--- src/rtl/regfile_wr_arbiter.sv ---
// regfile_wr_arbiter: shares the single register-file write port between the
// ALU and the LSU. The LSU normally wins. A saturating starvation counter
// forces an ALU grant once the ALU has lost STARVE_LIMIT cycles in a row.
// The granted write is registered and presented on wr_* one cycle later.
// Writes to x0 complete their handshake, but wr_en is held low for them.
module regfile_wr_arbiter #(
  parameter int REG_W        = 32,
  parameter int REG_COUNT    = 32,
  parameter int STARVE_LIMIT = 3    // legal range 1..15
) (
  input  logic                         clk,
  input  logic                         aresetn,
  input  logic                         alu_valid,
  output logic                         alu_ready,
  input  logic [$clog2(REG_COUNT)-1:0] alu_reg,
  input  logic [REG_W-1:0]             alu_data,
  input  logic                         lsu_valid,
  output logic                         lsu_ready,
  input  logic [$clog2(REG_COUNT)-1:0] lsu_reg,
  input  logic [REG_W-1:0]             lsu_data,
  output logic                         wr_en,
  output logic [$clog2(REG_COUNT)-1:0] wr_reg,
  output logic [REG_W-1:0]             wr_data
);

  localparam int         REG_IDX_W  = $clog2(REG_COUNT);
  localparam logic [3:0] STARVE_MAX = 4'(STARVE_LIMIT);

  // One register-file write request: destination index plus data.
  typedef struct packed {
    logic [REG_IDX_W-1:0] idx;
    logic [REG_W-1:0]     data;
  } wr_req_t;

  wr_req_t    alu_req, lsu_req, win_req;
  logic       force_alu;
  logic       alu_xfer, lsu_xfer, any_xfer;

  logic [3:0] starve_cnt_q, starve_cnt_d;
  logic       wr_en_q, wr_en_d;
  wr_req_t    wr_q, wr_d;

  assign alu_req = '{idx: alu_reg, data: alu_data};
  assign lsu_req = '{idx: lsu_reg, data: lsu_data};

  // Ready decode. It depends only on the valids and the starvation count, so
  // there is no combinational path from the wr_* outputs. The two readies
  // cannot both be taken in the same cycle.
  always_comb begin
    force_alu = (starve_cnt_q == STARVE_MAX);
    lsu_ready = !(alu_valid && force_alu);
    alu_ready = !lsu_valid || force_alu;
    alu_xfer  = alu_valid && alu_ready;
    lsu_xfer  = lsu_valid && lsu_ready;
    any_xfer  = alu_xfer || lsu_xfer;
  end

  // Starvation count. Clear it when the ALU wins or stops asking. Otherwise
  // count each lost cycle, and saturate at the limit so force stays high
  // until the ALU is served.
  always_comb begin
    starve_cnt_d = starve_cnt_q;
    if (!alu_valid || alu_xfer)
      starve_cnt_d = '0;
    else if (starve_cnt_q != STARVE_MAX)
      starve_cnt_d = starve_cnt_q + 4'd1;
  end

  // Select the winner and build the next write-port state. An x0 destination
  // still updates wr_reg/wr_data but never raises wr_en. Idle cycles hold
  // wr_reg/wr_data.
  always_comb begin
    win_req = lsu_xfer ? lsu_req : alu_req;
    wr_d    = wr_q;
    wr_en_d = 1'b0;
    if (any_xfer) begin
      wr_d    = win_req;
      wr_en_d = (win_req.idx != '0);
    end
  end

  // State registers. An asynchronous reset discards any write that was
  // accepted but not yet performed.
  always_ff @(posedge clk or negedge aresetn) begin
    if (!aresetn) begin
      starve_cnt_q <= '0;
      wr_en_q      <= 1'b0;
      wr_q         <= '0;
    end else begin
      starve_cnt_q <= starve_cnt_d;
      wr_en_q      <= wr_en_d;
      wr_q         <= wr_d;
    end
  end

  assign wr_en   = wr_en_q;
  assign wr_reg  = wr_q.idx;
  assign wr_data = wr_q.data;

endmodule
--- config.mk ---
export PLATFORM = asap7
export DESIGN_NAME = regfile_wr_arbiter
export DESIGN_NICKNAME = d
export VERILOG_FILES = /design/src/rtl/regfile_wr_arbiter.sv
export SDC_FILE = /design/constraint.sdc
export NUM_CORES = 1
export LEC_CHECK = 0
export ABC_AREA = 1
export BUFFER_PORTS_ARGS = -buffer_cell BUFx2_ASAP7_75t_R
export CORE_MARGIN = 0.75
export CORE_UTILIZATION = 53
export CORNER = BC
export CTS_BUF_LIST = BUFx8_ASAP7_75t_R
export DETAILED_ROUTE_END_ITERATION = 10
export PLACE_DENSITY_LB_ADDON = 0.05
export SYNTH_ARGS = -nofsm -noshare
export SYNTH_HDL_FRONTEND = slang
export SYNTH_SLANG_ARGS = --single-unit
--- constraint.sdc ---
# times in ps, capacitances in fF
create_clock -name clk -period 280 [get_ports clk]
set_input_delay 56 -clock clk [delete_from_list [all_inputs] [get_ports clk]]
set_output_delay 56 -clock clk [all_outputs]
set_load 5 [all_outputs]
=== Yosys cells after proc, flatten, opt, wreduce, memory -nomap -nowiden ===
Index checks and enable logic that the tools add are counted.

* Bits in registers: 42
* Bits of input ports: 78
* Output and inout port bits: 40
* Logic and storage cells: 22

* Add/subtract/negate cells: 1
* Mux-type cells: 4
* Equal/unequal tests: 2
* Reductions and logical operators: 11

{| class="wikitable"
|+ Operators with widths
! kind !! number
|-
| two-way mux 37 bit || 1
|-
| two-way mux 4 bit || 2
|-
| nonzero test 5 bit || 1
|-
| adder 4 x 1 -> 4 bit, second input constant || 1
|-
| == test 4 x 2 -> 1 bit, second input constant || 1
|-
| inequality test 4 x 2 -> 1 bit, second input constant || 1
|-
| logical AND 1 bit || 3
|-
| logical NOT 1 bit || 3
|-
| logical OR 1 bit || 3
|-
| nonzero test 2 bit || 1
|-
| two-way mux 1 bit || 1
|}

=== Longest topological paths before layout ===
* Depth in word-level cells: 7
* Depth in mapped cells: 7
* Gate-level depth less buffers: 7

=== Worst setup path before layout ===
No wires, ideal clock.

* Path type: reg-to-output
* Start: reg starve_cnt_q[2]
* End: out lsu_ready
* Stages on the path, launching flop included: 4
* Data required time: 224.0 ps
* Path slack: 110.0 ps
* Arrival: 114.0 ps
* Buffers on the path: 1
* Cells stage by stage: DFFASRHQNx1 > AND2x4 > NAND3x2 > BUFx3

* Longest elaborated chain between the ends: 3

{| class="wikitable"
|+ RTL lines
! element !! RTL line !! text
|-
| start, declared || 39 || <nowiki>logic [3:0] starve_cnt_q, starve_cnt_d;</nowiki>
|-
| start signal, assigned || 90 || <nowiki>starve_cnt_q <= starve_cnt_d;</nowiki>
|-
| == test 4 x 2 -> 1 bit || 50 || <nowiki>force_alu = (starve_cnt_q == STARVE_MAX);</nowiki>
|-
| logical AND 1 bit || 51 || <nowiki>lsu_ready = !(alu_valid && force_alu);</nowiki>
|-
| logical NOT 1 bit || 51 ||
|-
| end, declared || 18 || <nowiki>output logic lsu_ready,</nowiki>
|}

Every way passes these cells.

=== Final worst setup path ===
* Start: reg starve_cnt_q[0]
* End: out lsu_ready

Same word-level chain as after synthesis.

==> results.py <==
metrics = {
    "setup_path": {
        "crit_chain": "NOR2x2, NAND3x2, BUFx2",
        "setup.worst_path.start_class": "flip-flop",
        "endpoint_kind": "output pin",
        "r2r_cells": 7,
        "critPathMaxFanout": 16,
        "arrival_ps": 169,
        "cp.required_ps": 224,
        "slowest_delay_ps": 55,
        "cp_slowest_cell": "DFFASRHQNx1",
        "critical_path_class": "reg -> out",
    },
    "final_layout": {
        "multi_input_area_um2": 12.5,
        "layout_common_cells": "BUFx2 (117), INVx1 (46), DFFASRHQNx1 (42), TIEHIx1 (42), AO21x1 (25)",
        "antenna_cells": 0,
        "largest_reg_flops": 32,
        "nets": 452,
        "n_fill_cell": 329,
        "area_growth_pct": 37.7,
        "final_common_cell": "BUFx2",
        "layout-drive-gt1-share": 0.413,
        "regArea_um2": 15.9,
    },
    "clocking": {
        "cts_setup_buffers": 0,
        "cts.sinks": 42,
        "path_clk_slew_ps": 13,
        "worstSkewPairLatency_ps": 37,
        "hold_buffers": 0,
        "cts_made_buffers": 5,
        "cts_resized": 0,
        "htreeDepth": 2,
        "cts_tree": "built",
        "cts_root_buf": "BUFx8",
        "cts_max_path_buffers": 2,
    },
    "die": {
        "die-width_um": 9.26,
        "initial_core_util": 0.546,
        "fp-row-count": 28,
        "pin_count": 118,
        "core_um2": 58.4,
        "fp.dieH_um": 9.26,
        "die-area_um2": 85.7,
    },
    "run_status": {
        "status": "finished clean",
    },
    "synth": {
        "synthCells": 220,
        "yosysWarnings": 1,
        "yosysSeqAreaShare": 0.499,
        "ys_seq_elements": 42,
        "synthDistinctLibCells": 24,
        "syn_area_um2": 31.9,
        "avgSynthCellArea_um2": 0.145,
    },
    "sta": {
        "finalHoldViolCount": 0,
        "finalCritPeriodShare": 0.805,
        "layout_min_cycle_time_ps": 225,
        "final.setup_skew_ps": 2.14,
        "tns_ps": 0,
        "hold_ws_ps": 30.9,
        "maxSlewHeadroom": 0.580,
        "rsz0062_at_grt": "no",
        "setup_viol": 0,
        "clock.fmax_mhz": 4440,
        "slew_violations": 0,
        "tightest_slew_ps": 135,
    },
    "power": {
        "vdd_drop_max_mv": 3.38,
        "p_per_area_nw_per_um2": 12400,
        "p_sw_frac": 0.323,
        "pwr-share-clk": 0.319,
        "p_switching_mw": 0.176,
        "p_leak_nw": 19.6,
        "fin_total_pwr_mw": 0.545,
        "p_seq_frac": 0.380,
        "internal_power_mw": 0.369,
        "p_comb_frac": 0.301,
    },
    "min_path": {
        "whs_path_depth": 2,
        "hp-class": "in -> reg",
    },
    "global_routing": {
        "grt_max_degree": 43,
        "grt_pass1_vias": 2598,
        "grt-ovfl-total": 0,
        "grtUsageTotal": 0.0994,
        "grt_pass1_wl_um": 1110,
    },
    "routing": {
        "drt-pass1-iter-count": 4,
        "ant_nets": 0,
        "drc": 0,
        "vias": 2606,
        "wl_per_cell_um": 1.58,
        "routed_via_density": 6.05,
        "drt_wl_total_um": 682,
        "drt_iter0_drc": 39,
    },
    "placement": {
        "gp_congestion": 0.585,
        "dpl.hpwl_um": 525,
        "numPortBuffers": 117,
    },
    "job": {
        "max-cap-violations": 0,
    },
}
==> per-layer routing <==
metal	up-vias	wire length, µm	track usage
M1	1005	-	-
M2	1305	230	0.201
M3	227	313	0.196
M4	69	92	0.0482
M5	0	46	0.0446
M6	0	0	0
M7	-	0	0
==> cell usage after synthesis <==
library cell,number,area share
AO21x2,1,0.0032
AND2x2,19,0.052
NAND3x2,1,0.0091
BUFx6f,4,0.018
BUFx2,7,0.016
TIEHIx1,1,0.0014
INVx1,45,0.062
INVx2,2,0.0037
AOI21x1,1,0.0037
AND2x4,2,0.0091
XNOR2x2,1,0.0050
OAI21x1,5,0.018
AO221x1,12,0.055
NAND2x1,9,0.025
NAND2x2,1,0.0046
AO21x1,25,0.069
AO32x1,20,0.073
NAND3x1,3,0.015
AND3x1,9,0.025
DFFASRHQNx1,42,0.50
BUFx3,3,0.0082
NOR2x2,1,0.0046
NOR2x1,4,0.011
NOR3x1,2,0.010
==> power by group through the flow <==
stage	logic (mW)	registers, mW	clock network [mW]
after floorplan	0.108	0.210	0
after global placement	0.164	0.210	0
after detailed placement	0.164	0.211	0
after CTS	0.165	0.207	0.174
after global routing	0.172	0.208	0.181
final	0.164	0.207	0.174
==> worst max-delay path: cells and delay by family (launching register included) <==
| family | cells | cell delay (ps) |
|---|---|---|
| flops | 1 | 55 |
| buf+inv | 1 | 28 |
| simple gates | 2 | 48 |
==> path summary, 6_finish.rpt <==
| kind | from | endpoint | slack (ps) |
|---|---|---|---|
| min | alu_data[0] | wr_data[0] | 31 |
| max | starve_cnt_q[0] | lsu_ready | 55 |
| max in group asynchronous | aresetn | starve_cnt_q[1] | 212 |
| max reg2reg | starve_cnt_q[0] | wr_en | 81 |
| min in group asynchronous | aresetn | wr_data[21] | 42 |
| min reg2reg | wr_data[15] | wr_data[15] | 51 |
==> layout make-up <==
type / instances / share of cell area
clock buffers: 6 / 0.0239
clock inverters: 2 / 0.00232
inverters: 47 / 0.0475
multi-input cells: 116 / 0.285
flip-flops and latches: 42 / 0.363
well taps: 56 / 0.0372
tie cells: 42 / 0.0418
repair buffers: 120 / 0.200
==> kinds of logic after synthesis <==
logic type	Yosys count	share of synthesized area
other cells	1	0.00137
compound gates	64	0.222
buf+inv	61	0.108
flops	42	0.499
xor+xnor	1	0.00503
simple gates	51	0.165
==> metrics by stage <==
| step | util | cells | cell area (µm²) | setup WS, ps |
|---|---|---|---|---|
| final | 0.752 | 431 | 43.9 | 54.7 |
| after global routing | 0.752 | 431 | 43.9 | 50.3 |
| after CTS | 0.752 | 431 | 43.9 | 55.4 |
| after detailed placement | 0.733 | 423 | 42.8 | 72.3 |
| after global placement | 0.733 | 423 | 42.8 | 75.8 |
| after floorplan | - | 261 | 33.7 | 110 |
Power figures use the tool's default switching activity.
